===== config.mk =====
export PLATFORM = ihp-sg13g2
export DESIGN_NAME = mem_bus_master
export DESIGN_NICKNAME = d
export VERILOG_FILES = /design/src/rtl/mem_bus_pkg.sv /design/src/rtl/mem_lane_unit.sv /design/src/rtl/mem_bus_master.sv
export SDC_FILE = /design/constraint.sdc
export NUM_CORES = 1
export LEC_CHECK = 0
export BUFFER_PORTS_ARGS = -buffer_cell sg13g2_buf_4
export CELL_PAD_IN_SITES_DETAIL_PLACEMENT = 0
export CELL_PAD_IN_SITES_GLOBAL_PLACEMENT = 1
export CORE_MARGIN = 24
export CORE_UTILIZATION = 40
export DETAILED_ROUTE_END_ITERATION = 7
export PLACE_DENSITY = 0.82
export RECOVER_POWER = 50
export SLEW_MARGIN = 20
export SYNTH_ARGS = -nofsm -noshare
export SYNTH_HDL_FRONTEND = slang
export SYNTH_SLANG_ARGS = --single-unit

===== constraint.sdc =====
create_clock -name clk -period 1.5 [get_ports clk]
set_input_delay 0.15 -clock clk [delete_from_list [all_inputs] [get_ports clk]]
set_output_delay 0.15 -clock clk [all_outputs]
set_load 0.02 [all_outputs]

===== src/rtl/mem_bus_pkg.sv =====
// mem_bus_pkg: shared definitions for the mem_bus_master slice.
//   READ / WRITE    : memory_rw encodings
//   SZ_BYTE/HALF/WORD : req_size codes (2'b11 is handled as a word)
//   state_e         : bus master FSM states
package mem_bus_pkg;

   localparam logic READ  = 1'b1;
   localparam logic WRITE = 1'b0;

   localparam logic [1:0] SZ_BYTE = 2'b00;
   localparam logic [1:0] SZ_HALF = 2'b01;
   localparam logic [1:0] SZ_WORD = 2'b10;

   typedef enum logic [1:0] {
      S_IDLE,
      S_READ,
      S_WRITE,
      S_RESP
   } state_e;

endpackage


===== src/rtl/mem_lane_unit.sv =====
// mem_lane_unit: combinational byte-lane logic for a big-endian word memory
// (byte offset k lives in rd_word[31-8k -: 8]).
//   rd_word     in  32  word captured from memory
//   size        in  2   request size code
//   offset      in  2   byte offset within the word (addr[1:0])
//   is_unsigned in  1   zero-extend loads when 1, sign-extend when 0
//   wdata       in  32  right-aligned store data
//   load_data   out 32  extracted and extended load value
//   store_word  out 32  word to write: rd_word with target lane(s) replaced
//                       for sub-word stores, wdata for word stores
module mem_lane_unit
   import mem_bus_pkg::*;
(
   input  logic [31:0] rd_word,
   input  logic [1:0]  size,
   input  logic [1:0]  offset,
   input  logic        is_unsigned,
   input  logic [31:0] wdata,
   output logic [31:0] load_data,
   output logic [31:0] store_word
);

   logic [7:0]  sel_byte;
   logic [15:0] sel_half;

   always_comb begin
      sel_byte   = '0;
      load_data  = rd_word;
      store_word = wdata;

      case (offset)
         2'd0:    sel_byte = rd_word[31:24];
         2'd1:    sel_byte = rd_word[23:16];
         2'd2:    sel_byte = rd_word[15:8];
         default: sel_byte = rd_word[7:0];
      endcase
      // Half lanes are chosen by offset[1] only; offset[0] is don't-care here.
      sel_half = offset[1] ? rd_word[15:0] : rd_word[31:16];

      case (size)
         SZ_BYTE: begin
            load_data  = {{24{sel_byte[7] & ~is_unsigned}}, sel_byte};
            store_word = rd_word;
            case (offset)
               2'd0:    store_word[31:24] = wdata[7:0];
               2'd1:    store_word[23:16] = wdata[7:0];
               2'd2:    store_word[15:8]  = wdata[7:0];
               default: store_word[7:0]   = wdata[7:0];
            endcase
         end
         SZ_HALF: begin
            load_data  = {{16{sel_half[15] & ~is_unsigned}}, sel_half};
            store_word = rd_word;
            if (offset[1]) store_word[15:0]  = wdata[15:0];
            else           store_word[31:16] = wdata[15:0];
         end
         default: begin
            load_data  = rd_word;
            store_word = wdata;
         end
      endcase
   end

endmodule


===== src/rtl/mem_bus_master.sv =====
// mem_bus_master: MEM-stage bus initiator for a word-wide, byte-addressed,
// big-endian data memory. One load/store per request; sub-word stores are
// done as read-modify-write because the memory always writes 4 bytes.
// Optional feature macro: MEM_ALIGN_CHECK_EN (misaligned half/word requests
// complete immediately with rsp_err=1 and no bus activity).
// Ports:
//   clk, rst_         clock; synchronous active-low reset
//   req_valid/ready   request handshake (ready only in IDLE)
//   req_we/size/unsigned/addr/wdata   request fields, latched on accept
//   rsp_valid         one-cycle completion pulse
//   rsp_rdata/rsp_err load data / misalignment flag, valid with rsp_valid
//   memory_addr/as_/rw/wr_data/rd_data   memory bus
module mem_bus_master
   import mem_bus_pkg::*;
(
   input  logic        clk,
   input  logic        rst_,
   input  logic        req_valid,
   output logic        req_ready,
   input  logic        req_we,
   input  logic [1:0]  req_size,
   input  logic        req_unsigned,
   input  logic [31:0] req_addr,
   input  logic [31:0] req_wdata,
   output logic        rsp_valid,
   output logic [31:0] rsp_rdata,
   output logic        rsp_err,
   output logic [29:0] memory_addr,
   output logic        memory_as_,
   output logic        memory_rw,
   output logic [31:0] memory_wr_data,
   input  logic [31:0] memory_rd_data
);

   state_e      state_q, state_d;
   logic [29:0] addr_q, addr_d;
   logic [1:0]  size_q, size_d;
   logic        we_q, we_d;
   logic        uns_q, uns_d;
   logic [31:0] wdata_q, wdata_d;
   logic [31:0] rdword_q, rdword_d;
   logic        err_q, err_d;

   logic        misalign;
   logic [1:0]  norm_size;
   logic [31:0] load_data;
   logic [31:0] store_word;
   logic        unused_addr_hi;

   assign unused_addr_hi = ^req_addr[31:30];
   assign norm_size      = (req_size == 2'b11) ? SZ_WORD : req_size;

   always_comb begin
      misalign = 1'b0;
`ifdef MEM_ALIGN_CHECK_EN
      if (norm_size == SZ_HALF && req_addr[0])              misalign = 1'b1;
      if (norm_size == SZ_WORD && req_addr[1:0] != 2'b00)   misalign = 1'b1;
`endif
   end

   mem_lane_unit u_lane (
      .rd_word     (rdword_q),
      .size        (size_q),
      .offset      (addr_q[1:0]),
      .is_unsigned (uns_q),
      .wdata       (wdata_q),
      .load_data   (load_data),
      .store_word  (store_word)
   );

   always_comb begin
      state_d  = state_q;
      addr_d   = addr_q;
      size_d   = size_q;
      we_d     = we_q;
      uns_d    = uns_q;
      wdata_d  = wdata_q;
      rdword_d = rdword_q;
      err_d    = err_q;

      case (state_q)
         S_IDLE: begin
            if (req_valid) begin
               addr_d  = req_addr[29:0];
               size_d  = norm_size;
               we_d    = req_we;
               uns_d   = req_unsigned;
               wdata_d = req_wdata;
               err_d   = misalign;
               if (misalign)                          state_d = S_RESP;
               else if (req_we && norm_size == SZ_WORD) state_d = S_WRITE;
               else                                   state_d = S_READ;
            end
         end
         S_READ: begin
            rdword_d = memory_rd_data;
            state_d  = we_q ? S_WRITE : S_RESP;
         end
         S_WRITE: state_d = S_RESP;
         default: state_d = S_IDLE;
      endcase
   end

   always_ff @(posedge clk) begin
      if (!rst_) begin
         state_q  <= S_IDLE;
         addr_q   <= '0;
         size_q   <= SZ_WORD;
         we_q     <= 1'b0;
         uns_q    <= 1'b0;
         wdata_q  <= '0;
         rdword_q <= '0;
         err_q    <= 1'b0;
      end else begin
         state_q  <= state_d;
         addr_q   <= addr_d;
         size_q   <= size_d;
         we_q     <= we_d;
         uns_q    <= uns_d;
         wdata_q  <= wdata_d;
         rdword_q <= rdword_d;
         err_q    <= err_d;
      end
   end

   always_comb begin
      req_ready      = (state_q == S_IDLE);
      rsp_valid      = (state_q == S_RESP);
      rsp_err        = rsp_valid & err_q;
      rsp_rdata      = (rsp_valid && !we_q && !err_q) ? load_data : '0;
      memory_addr    = {addr_q[29:2], 2'b00};
      memory_as_     = 1'b1;
      memory_rw      = READ;
      memory_wr_data = '0;
      if (state_q == S_READ) begin
         memory_as_ = 1'b0;
      end else if (state_q == S_WRITE) begin
         memory_as_     = 1'b0;
         memory_rw      = WRITE;
         memory_wr_data = store_word;
      end
   end

endmodule


## Word-level counts from Yosys, hierarchy flattened

Cells that the tools add are included.

| word-level totals | value |
|---|---|
| register bits | 100 |
| bits of input ports | 103 |
| output and inout bits | 99 |
| word-level logic and storage cells | 48 |

| cells by class | value |
|---|---|
| eq/ne operators | 9 |
| multiplexer cells | 21 |
| bitwise operators | 3 |
| reductions and logical operators | 8 |

Operators by type and width:

| kind | count |
|---|---|
| case mux 32 bit (2 select lines) | 2 |
| 2-to-1 mux 32 bit | 3 |
| 2-to-1 mux 16 bit | 3 |
| 2-to-1 mux 8 bit | 4 |
| case mux 8 bit (3 select lines) | 1 |
| equality test 2 bit (second input constant) | 5 |
| equality test 2 x 1 -> 1 bit (second input constant) | 3 |
| logical NOT 2 bit | 3 |
| 2-to-1 mux 2 bit | 3 |
| case mux 2 bit (3 select lines) | 1 |
| 2-to-1 mux 1 bit | 4 |
| OR reduction 3 bit | 1 |
| AND 1 bit | 2 |
| logical AND 1 bit | 2 |
| inequality test 2 bit (second input constant) | 1 |
| AND reduction 2 bit | 1 |
| logical NOT 1 bit | 1 |
| inverter 1 bit | 1 |

## Depth between registers and ports, before layout

Gate-level depths: netlist of run 1.

| logic depth | value |
|---|---|
| depth in word-level cells | 7 |
| depth in mapped cells | 8 |
| depth with buffers taken out | 4 |

## Hierarchy

Synthesis of run 1 repeated with hierarchy kept, for this count alone.

| second synthesis, totals | value |
|---|---|
| cell total of the unflattened synthesis | 767 |
| area total of the unflattened synthesis | 11585.8 um2 |

Modules (own cells, without submodules):

| module | times used | cells each | area each (um2) | seq. area each (um2) |
|---|---|---|---|---|
| mem_bus_master | 1 | 530 | 9171.8 | 4898.9 |
| mem_lane_unit | 1 | 237 | 2414.0 | 0.0 |

## Worst setup path before layout of run 1

No wires, ideal clock.

| timing | value |
|---|---|
| path type | register -> output |
| start | register size_q[0] |
| end | output rsp_rdata[5] |
| arrival | 925 ps |
| required time | 1350 ps |
| slack | 425 ps |
| stages on the path, launching flop included | 9 |
| path through | dfrbpq_1 > buf_8 > or2_1 > buf_4 > a21o_1 > buf_4 > buf_8 > a22oi_1 > a21oi_1 |

| between the ends | value |
|---|---|
| word-level cells in the longest chain between the ends | 3 |
| elaborated cells on any way between the ends | 4 |
| classes of those cells | eq/ne: 1; mux: 2; reduce/logical: 1 |

RTL lines:

| element | RTL line | source |
|---|---|---|
| from (decl) | mem_bus_master.sv:37 | `logic [1:0] size_q, size_d;` |
| from (signal assigned) | mem_bus_master.sv:117 | `size_q <= size_d;` |
| equality test 2 x 1 -> 1 bit or logical NOT 2 bit (tied branches) | mem_lane_unit.sv:40 | `case (size)` |
| case mux 32 bit (2 select lines) (*) | mem_lane_unit.sv:40 |  |
| 2-to-1 mux 32 bit (*) | mem_bus_master.sv:130 | `rsp_rdata = (rsp_valid && !we_q && !err_q) ? load_data : '0;` |
| to (decl) | mem_bus_master.sv:26 | `output logic [31:0] rsp_rdata,` |

Every way passes the cells marked *; elsewhere a longest branch is shown, timed or not.

## Worst setup path in the final report of run 1

| timing | value |
|---|---|
| start | register addr_q[1] |
| end | output rsp_rdata[11] |

| between the ends | value |
|---|---|
| word-level cells in the longest chain between the ends | 5 |
| elaborated cells on any way between the ends | 8 |
| classes of those cells | eq/ne: 2; mux: 4; bitwise: 1; reduce/logical: 1 |

RTL lines:

| element | RTL line | source |
|---|---|---|
| from (decl) | mem_bus_master.sv:36 | `logic [29:0] addr_q, addr_d;` |
| from (signal assigned) | mem_bus_master.sv:116 | `addr_q <= addr_d;` |
| equality test 2 bit (tied with other cells) | mem_lane_unit.sv:31 | `case (offset)` |
| case mux 8 bit (3 select lines) | mem_lane_unit.sv:31 |  |
| AND 1 bit | mem_lane_unit.sv:42 | `load_data = {{24{sel_byte[7] & ~is_unsigned}}, sel_byte};` |
| case mux 32 bit (2 select lines) (*) | mem_lane_unit.sv:40 |  |
| 2-to-1 mux 32 bit (*) | mem_bus_master.sv:130 |  |

Marks and branches as above.

==> results.ini, run 1 <==
[clocking]
root_buffer = buf_8
clkSinkCount = 100
clkLatencyLatePin_ps = 300
cts_tree = done
cts_htree_levels = 4
clkTransAtPathRegs_ps = 30
clk_path_buf_depth = 2
numCtsBuffers = 17

[power]
pwr-share-comb_pct = 16.4
power_mw = 7.800
p_leak_nw = 783.8
irDropWorstVdd_mv = 10.87
p_sw_mw = 1.683
netSwitchingFraction_pct = 21.57
p_int_mw = 6.116
p_per_area_mw_per_mm2 = 478.4
p_clk_share_pct = 31.8
p_seq_share_pct = 51.7

[global_routing]
grt_remaining_overflow = 0
grt_pass1_vias = 6583
grt_pass1_wl_mm = 47.15
grt_max_degree = 17
antenna_found_initial = 0
grt_util_all_layers_pct = 9.254

[detailed_routing]
firstDrtPassIters = 4
drt-total-wl_mm = 32.98
viasPerCell = 5.463
wl_per_cell_um = 28.38
drtIter0Drc = 275
ant_nets = 0
vias = 6348
drc = 0

[job]
maxCapViolCount = 0

[timing]
report.final.setup_viol = 0
rsz0062_at_grt = yes
fin_skew_ps = 3.607
hold_ws_ps = 20.22
layout_min_cycle_time_ps = 1447
drv_fanout = 1
period_share_pct = 96.48
tns_ps = 0
slew-limit-headroom_pct = 90.69
worstMarginPinSlew_ps = 233.4
hold_violations = 0
max_freq_ghz = 0.6910
report.final.slew_viol_count = 0

[setup_path]
crit_required_ps = 1350
critPathArrivalTime_ps = 1300
cp-end-kind = output port
cp_max_fo = 8
startpoint_type = flop
reg2reg_depth = 6
worstSetupPathType = flop to output port

[synth]
ys_ff_latch = 100
synthSimpleGateAreaFrac_pct = 22.97
ys.flop_type = dfrbpq_1
syn_inst = 783
muxShareOfSynthArea_pct = 2.759
synth_area_mm2 = 0.01118
synth_comb_area_leader = simple AND/OR/NAND/NOR gates
synth_xor_area_share_pct = 0.1298
avgSynthCellArea_um2 = 14.28
yosys_warnings = 1
ys_seq_area_share_pct = 43.82
synth_compound_area_share_pct = 21.09
synth_cell_types = 28

[cells_and_area]
nFillCells = 1518
seqCellArea_mm2 = 0.004910
final_layout_size_suffix_gt1_share_pct = 23.58
diodes = 0
areaGrowthSynthToFinish_pct = 45.85
final_cell_area_mm2 = 0.01631
multi_input_comb_area_mm2 = 0.005421
fin_util_pct = 60.06
nets = 1255

[placement]
place_hpwl_mm = 26.19
port_buffers = 196
dpl_cell_area_mm2 = 0.01454
gp_congestion = 0.5569

[outcome]
violations = fanout limit
status = finished with violations

[floorplanning]
core_area_mm2 = 0.02715
die_h_um = 215.2
die-area_mm2 = 0.04630
fp.dieW_um = 215.2
ios = 202
taps = 0
start_util_pct = 41.18
std_cell_rows = 43

[min_path]
worstHoldPathType = input pin to flop
holdPathStages = 3

## cells in the mapped netlist, types with 3 or more instances
master,n,area [um^2]
mux2_1,17,308.4
and2_1,14,127.0
nand3b_1,16,203.2
nor2b_1,11,99.79
buf_1,59,428.2
nor2_1,4,29.03
nand2b_1,45,408.2
nand2_1,219,1589
dfrbpq_1,100,4899
a21o_1,25,317.5
o21ai_1,10,90.72
nor2_2,3,32.66
buf_2,19,172.4
a22oi_1,41,444.8
buf_8,8,188.7
or2_1,3,27.22
buf_4,15,217.7
a21oi_1,161,1461
## cell usage in the layout, fill, tap and decap left out, types with 25 or more instances in the layout
| cell type | n |
|---|---|
| nand2_1 | 219 |
| buf_4 | 160 |
| a21oi_1 | 133 |
| buf_1 | 112 |
| tiehi | 100 |
| dfrbpq_1 | 94 |
| nand2b_1 | 44 |
| a22oi_1 | 41 |
| a21oi_2 | 30 |
| dlygate4sd3_1 | 29 |
| buf_8 | 25 |
| buf_2 | 25 |
## registers in the layout (all words and copies together) (netlist names)
| name | flops |
|---|---|
| addr_q | 30 |
| rdword_q | 32 |
| size_q | 2 |
| state_q | 2 |
| uns_q | 1 |
| wdata_q | 32 |
| we_q | 1 |
## routing by layer
metal	vias up	routed length, um	global-route usage [%]
Metal1	3330	-	-
Metal2	2880	17210	22.37
Metal3	135	14730	15.30
Metal4	3	1013	0.09630
Metal5	-	29	0
## worst max-delay path, stage by stage, from the launching register on
cell	delay [ps]
dfrbpq_2	250
buf_2	140
buf_2	120
and2_1	110
a21o_1	70
a22oi_1	70
a21oi_1	110
buf_4	130
## power groups by stage
stage / clock (mW) / combinational (mW) / sequential (mW)
global placement: 0 / 1.17 / 4.07
CTS: 2.52 / 1.23 / 4.04
finish: 2.48 / 1.28 / 4.04
global route: 2.63 / 1.40 / 4.06
floorplan: 0 / 0.796 / 3.99
detailed placement: 0 / 1.17 / 4.07
## timing repair
action | 4_1_cts | 5_1_grt
hold buffers | 18 | 11
resized for setup | 27 | 81
hold endpoints to repair | 19 | 11
endpoints found under the setup margin | 62 | 63
pin swaps | 2 | 10
setup buffers | 9 | 15
## kinds of logic after synthesis
logic type,count (synthesis)
compound gates,240
other cells,2
buf+inv,103
mux,17
simple gates,320
flops,100
xor+xnor,1
## worst paths after layout
kind | startpoint | to | slack, ps
max | addr_q[1] | rsp_rdata[11] | 50
max reg2reg | state_q[1] | addr_q[22] | 230
min | req_wdata[20] | wdata_q[20] | 20
min reg2reg | addr_q[4] | addr_q[4] | 300
## stage by stage
stage / instances / setup WS, ps
after detailed placement: 1081 / 82.19
after CTS: 1137 / 1.530
after global routing: 1162 / -45.95
final: 1162 / 52.77
after global placement: 1080 / 178.6
after floorplan: 884 / 425.5
## layout make-up
cell class | instances | area share [%]
Inverter | 2 | 0.06676
Sequential cell | 100 | 30.11
Timing Repair Buffer | 350 | 26.99
Tie cell | 103 | 4.584
Clock buffer | 17 | 4.596
Clock inverter | 12 | 0.4006
Multi-Input combinational cell | 578 | 33.25
Power figures use the tool's default switching activity.
==> run 2: changes to the inputs <==
Settings changed: CELL_PAD_IN_SITES_DETAIL_PLACEMENT 0 to not set, CELL_PAD_IN_SITES_GLOBAL_PLACEMENT 1 to not set, PLACE_DENSITY 0.82 to 0.65.
==> results.ini, run 2 (synthesis results as in run 1) <==
[outcome]
status = finished with violations  ; unchanged
violations = fanout limit  ; unchanged

[timing]
report.final.slew_viol_count = 0  ; unchanged
fin_skew_ps = 4.844  ; was 3.607 ps
worstMarginPinSlew_ps = 274.7  ; was 233.4 ps
tns_ps = 0  ; unchanged
layout_min_cycle_time_ps = 1482  ; was 1447 ps
slew-limit-headroom_pct = 89.04  ; was 90.69%
rsz0062_at_grt = yes  ; unchanged
hold_violations = 0  ; unchanged
hold_ws_ps = 18.25  ; was 20.22 ps
max_freq_ghz = 0.6747  ; was 0.6910 GHz
drv_fanout = 1  ; unchanged
report.final.setup_viol = 0  ; unchanged
period_share_pct = 98.81  ; was 96.48%

[floorplanning]
start_util_pct = 41.18  ; unchanged
core_area_mm2 = 0.02715  ; unchanged
fp.dieW_um = 215.2  ; unchanged
taps = 0  ; unchanged
die-area_mm2 = 0.04630  ; unchanged
die_h_um = 215.2  ; unchanged
std_cell_rows = 43  ; unchanged
ios = 202  ; unchanged

[detailed_routing]
metal2_length_mm = 17.57  ; was 17.21 mm
drtIter0Drc = 328  ; was 275
ant_nets = 0  ; unchanged
dr_wl_metal3_mm = 14.51  ; was 14.73 mm
drc = 0  ; unchanged
vias = 6422  ; was 6348
firstDrtPassIters = 4  ; unchanged
drt-total-wl_mm = 33.38  ; was 32.98 mm
dr_wl_metal4_mm = 1.268  ; was 1.013 mm
viasPerCell = 5.419  ; was 5.463
wl_per_cell_um = 28.17  ; was 28.38 um

[setup_path]
startpoint_type = flop  ; unchanged
crit_end = rsp_rdata[29]  ; was rsp_rdata[11]
slowest_delay_ps = 240  ; was 250 ps
startpoint = addr_q[1]  ; unchanged
path_cells = buf_8 > mux2_1 > mux2_1 > nand2_2 > buf_8 > buf_8 > a21oi_2 > buf_4  ; was buf_2 > buf_2 > and2_1 > a21o_1 > a22oi_1 > a21oi_1 > buf_4
reg2reg_depth = 6  ; unchanged
cpMaxStageDelayCell = dfrbpq_2  ; unchanged
r2r_slack_ps = 230  ; about the same
regToRegStartpoint = state_q[1]  ; unchanged
worstReg2RegEnd = wdata_q[13]  ; was addr_q[22]
critPathArrivalTime_ps = 1330  ; was 1300 ps
crit_top_cell = buf_8  ; was buf_2
crit_required_ps = 1350  ; about the same
cp-end-kind = output port  ; unchanged
worstSetupPathType = flop to output port  ; unchanged
cp_max_fo = 7  ; was 8

[placement]
port_buffers = 196  ; unchanged
dp.cells = 1087  ; was 1081
gp_congestion = 0.5627  ; was 0.5569
place_hpwl_mm = 26.15  ; was 26.19 mm

[global_routing]
grt_remaining_overflow = 0  ; unchanged
antenna_found_initial = 0  ; unchanged
use_metal2_pct = 23.74  ; was 22.37%
grt_busiest_layer = Metal2  ; unchanged
grtUsagemetal3_pct = 15.04  ; was 15.30%
grt_util_all_layers_pct = 9.506  ; was 9.254%
grt_pass1_wl_mm = 48.30  ; was 47.15 mm
grt_max_degree = 17  ; unchanged
gr-usage-metal4_pct = 0.2022  ; was 0.09630%
grt_pass1_vias = 6631  ; was 6583

[cells_and_area]
diodes = 0  ; unchanged
final_common_cell = nand2_1  ; unchanged
reg_top3 = rdword_q: 32 flops, wdata_q: 32 flops, addr_q: 30 flops  ; unchanged
areaGrowthSynthToFinish_pct = 50.39  ; was 45.85%
fin_util_pct = 61.93  ; was 60.06%
layout_common_cells = nand2_1 (219), buf_4 (155), a21oi_1 (119)  ; was nand2_1 (219), buf_4 (160), a21oi_1 (133)
final_layout_size_suffix_gt1_share_pct = 24.73  ; was 23.58%
nets = 1278  ; was 1255
instances_no_fill = 1185  ; was 1162

[clocking]
clkSinkCount = 100  ; unchanged
clkLatencyLatePin_ps = 300  ; about the same
numCtsBuffers = 17  ; unchanged
root_buffer = buf_8  ; unchanged
clkTransAtPathRegs_ps = 30  ; about the same
cts_htree_levels = 4  ; unchanged
cts_tree = done  ; unchanged
clk_path_buf_depth = 2  ; unchanged

[power]
p_per_area_mw_per_mm2 = 466.7  ; was 478.4 mW/mm^2
irDropWorstVdd_mv = 34.28  ; was 10.87 mV
p_leak_nw = 776.8  ; was 783.8 nW
power_mw = 7.846  ; was 7.800 mW

[job]
maxCapViolCount = 0  ; unchanged

[min_path]
worstHoldPathType = input pin to flop  ; unchanged

-- run 2: how the worst min path moves through the flow --
stage	from	to	slack [ps]	depth (start not counted)
after CTS	req_addr[26]	addr_q[26]	0.05	3
after global routing	memory_rd_data[7]	rdword_q[7]	0.5	3
after floorplan	rst_	size_q[1]	230	1
final	memory_rd_data[25]	rdword_q[25]	20	3
after global placement	wdata_q[23]	wdata_q[23]	290	2
after detailed placement	wdata_q[18]	wdata_q[18]	290	2
-- run 2: repair_timing --
| action | 4_1_cts | 5_1_grt |
|---|---|---|
| endpoints found under the setup margin | 58 | 59 |
| hold buffers | 29 | 12 |
| endpoints found under the hold margin | 30 | 12 |
| setup buffers | 11 | 17 |
| pin swaps | 3 | 22 |
| resized for setup | 44 | 81 |
-- run 2: cell type report --
class                   instances  area (um^2)
inverters                       2        10.89
clock inverters                12        65.32
tie cells                     103        747.5
repair buffers                373         4835
flip-flops and latches        100         4910
multi-input cells             578         5496
clock buffers                  17        749.3
fillers                      1432        10340
-- run 2: layer usage --
| layer | share of wire, % | vias up |
|---|---|---|
| Metal5 | 0.087 | - |
| Metal4 | 3.8 | 5 |
| Metal3 | 43 | 135 |
| Metal2 | 53 | 2905 |
| Metal1 | - | 3377 |
-- run 2: stage by stage --
| stage | instance area, um^2 | setup WS [ps] |
|---|---|---|
| floorplan | 11910 | 425.5 |
| global placement | 14590 | 168.7 |
| detailed placement | 14590 | 149.2 |
| CTS | 16190 | -30.20 |
| global route | 16810 | -67.10 |
| finish | 16810 | 17.87 |
-- run 2: power by group --
part,internal (mW),switching [mW]
clock network,1.62,0.833
registers,3.89,0.149
logic,0.663,0.691
-- run 2: critical path, delay by kind of cell, from the launching register on --
family                 cells  cell delay, ps
multiplexers               2             260
flip-flops                 1             240
AO/OA/AOI/OAI              1              70
buffers and inverters      4             400
AND/OR/NAND/NOR            1              70
==> run 3: changes to the inputs <==
Settings changed: CELL_PAD_IN_SITES_DETAIL_PLACEMENT set to 1, CELL_PAD_IN_SITES_GLOBAL_PLACEMENT set to 1, PLACE_DENSITY 0.65 to 0.82.
==> results.ini, run 3 (synthesis results as in run 1) <==
[cells_and_area]
areaGrowthSynthToFinish_pct = 46.62  ; was 50.39%
fin_util_pct = 60.38  ; was 61.93%
nFillCells = 1827  ; was 1432
reg_top3 = rdword_q: 32 flops, wdata_q: 32 flops, addr_q: 30 flops  ; unchanged
multi_input_comb_area_mm2 = 0.005470  ; was 0.005496 mm^2
final_common_cell = nand2_1  ; unchanged
final_layout_size_suffix_gt1_share_pct = 24.61  ; was 24.73%
nets = 1255  ; was 1278
seqCellArea_mm2 = 0.004908  ; was 0.004910 mm^2
layout_common_cells = nand2_1 (218), buf_4 (160), a21oi_1 (125)  ; was nand2_1 (219), buf_4 (155), a21oi_1 (119)
diodes = 0  ; unchanged

[power]
p_per_area_mw_per_mm2 = 482.5  ; was 466.7 mW/mm^2
p_seq_share_pct = 51.1  ; was 51.4%
irDropWorstVdd_mv = 19.72  ; was 34.28 mV
power_mw = 7.910  ; was 7.846 mW
p_clk_share_pct = 31.9  ; was 31.3%
pwr-share-comb_pct = 17.0  ; was 17.3%
p_sw_mw = 1.778  ; was 1.674 mW
netSwitchingFraction_pct = 22.47  ; was 21.33%
p_int_mw = 6.132  ; was 6.172 mW
p_leak_nw = 680.0  ; was 776.8 nW

[floorplanning]
fp.dieW_um = 215.2  ; unchanged
ios = 202  ; unchanged
taps = 0  ; unchanged
die_h_um = 215.2  ; unchanged
std_cell_rows = 43  ; unchanged
die-area_mm2 = 0.04630  ; unchanged
start_util_pct = 41.18  ; unchanged
core_area_mm2 = 0.02715  ; unchanged

[global_routing]
grt_util_all_layers_pct = 10.22  ; was 9.506%
grt_remaining_overflow = 0  ; unchanged
grt_pass1_vias = 6847  ; was 6631
grt_busiest_layer = Metal2  ; unchanged
gr-usage-metal4_pct = 0.2119  ; was 0.2022%
grtUsagemetal3_pct = 15.87  ; was 15.04%
antenna_found_initial = 0  ; unchanged
grt_pass1_wl_mm = 51.84  ; was 48.30 mm
use_metal2_pct = 25.90  ; was 23.74%
grt_max_degree = 17  ; unchanged

[timing]
drv_fanout = 1  ; unchanged
worstMarginPinSlew_ps = 248.7  ; was 274.7 ps
period_share_pct = 101.6  ; was 98.81%
hold_violations = 0  ; unchanged
report.final.setup_viol = 9  ; was 0
max_freq_ghz = 0.6563  ; was 0.6747 GHz
hold_ws_ps = 11.76  ; was 18.25 ps
layout_min_cycle_time_ps = 1524  ; was 1482 ps
fin_skew_ps = 12.02  ; was 4.844 ps
rsz0062_at_grt = yes  ; unchanged
tns_ps = -100.8  ; was 0 ps
slew-limit-headroom_pct = 90.08  ; was 89.04%
layout_setup_ws_ps = -23.68  ; was 17.87 ps
report.final.slew_viol_count = 0  ; unchanged

[clocking]
numCtsBuffers = 17  ; unchanged
cts_htree_levels = 4  ; unchanged
clkTransAtPathRegs_ps = 30  ; about the same
clk_path_buf_depth = 2  ; unchanged
root_buffer = buf_8  ; unchanged
cts_tree = done  ; unchanged
clkSinkCount = 100  ; unchanged
clkLatencyLatePin_ps = 310  ; was 300 ps

[detailed_routing]
vias = 6648  ; was 6422
wl_per_cell_um = 31.84  ; was 28.17 um
firstDrtPassIters = 5  ; was 4
drtIter0Drc = 346  ; was 328
drc = 0  ; unchanged
viasPerCell = 5.721  ; was 5.419
ant_nets = 0  ; unchanged
drt-total-wl_mm = 36.99  ; was 33.38 mm

[outcome]
status = finished with violations  ; unchanged
violations = fanout limit, setup timing  ; was fanout limit

[placement]
gp_congestion = 0.5569  ; was 0.5627
place_hpwl_mm = 27.88  ; was 26.15 mm
pre_cts_slack_ps = 46.22  ; was 149.2 ps
port_buffers = 196  ; unchanged

[setup_path]
cp-end-kind = output port  ; unchanged
critPathArrivalTime_ps = 1370  ; was 1330 ps
worstSetupPathType = flop to output port  ; unchanged
cp_max_fo = 8  ; was 7
startpoint_type = flop  ; unchanged
crit_required_ps = 1350  ; about the same

[job]
maxCapViolCount = 0  ; unchanged

[min_path]
worstHoldPathType = input pin to flop  ; unchanged

## run 3: stage by stage
stage	instances	instance area [um^2]
floorplan	884	11910
global placement	1080	14530
detailed placement	1081	14540
CTS	1135	15800
global route	1162	16390
finish	1162	16390
## run 3: final cells by class
cell class              instances  area share [%]
multi-input cells             578           33.37
flip-flops and latches        100           29.94
repair buffers                350           27.09
clock buffers                  17           4.571
tie cells                     103           4.560
clock inverters                12          0.3985
inverters                       2         0.06641
## run 3: worst paths after layout
kind	cells past startpoint	slack [ps]	startpoint	endpoint
min	3	10	req_wdata[7]	wdata_q[7]
min reg2reg	2	300	addr_q[4]	addr_q[4]
max reg2reg	7	160	state_q[1]	addr_q[22]
max	6	-20	addr_q[1]	rsp_rdata[16]
## run 3: power by group through the flow
stage	Sequential, mW	Combinational [mW]	Clock (mW)
6_report	4.04	1.35	2.52
5_1_grt	4.06	1.47	2.65
4_1_cts	4.04	1.27	2.54
3_5_place_dp	4.07	1.19	0
3_3_place_gp	4.07	1.17	0
2_1_floorplan	3.99	0.796	0
## run 3: worst max-delay path, cell delays in order, from the launching register on
cell	delay, ps
dfrbpq_2	250
mux2_1	200
mux2_1	140
nand2_2	130
buf_8	130
a21oi_1	80
buf_4	120
## run 3: timing repair
item	in CTS	in global routing
resized for setup	32	92
endpoints found under the setup margin	62	62
pin swaps	4	16
setup buffers	9	19
gates cloned	0	0
hold endpoints to repair	17	8
hold buffers	16	8
## run 3: layer usage
metal,part of all wire (%),wire (um)
Metal5,0,0
Metal4,3.6,1318
Metal3,43,15740
Metal2,54,19930
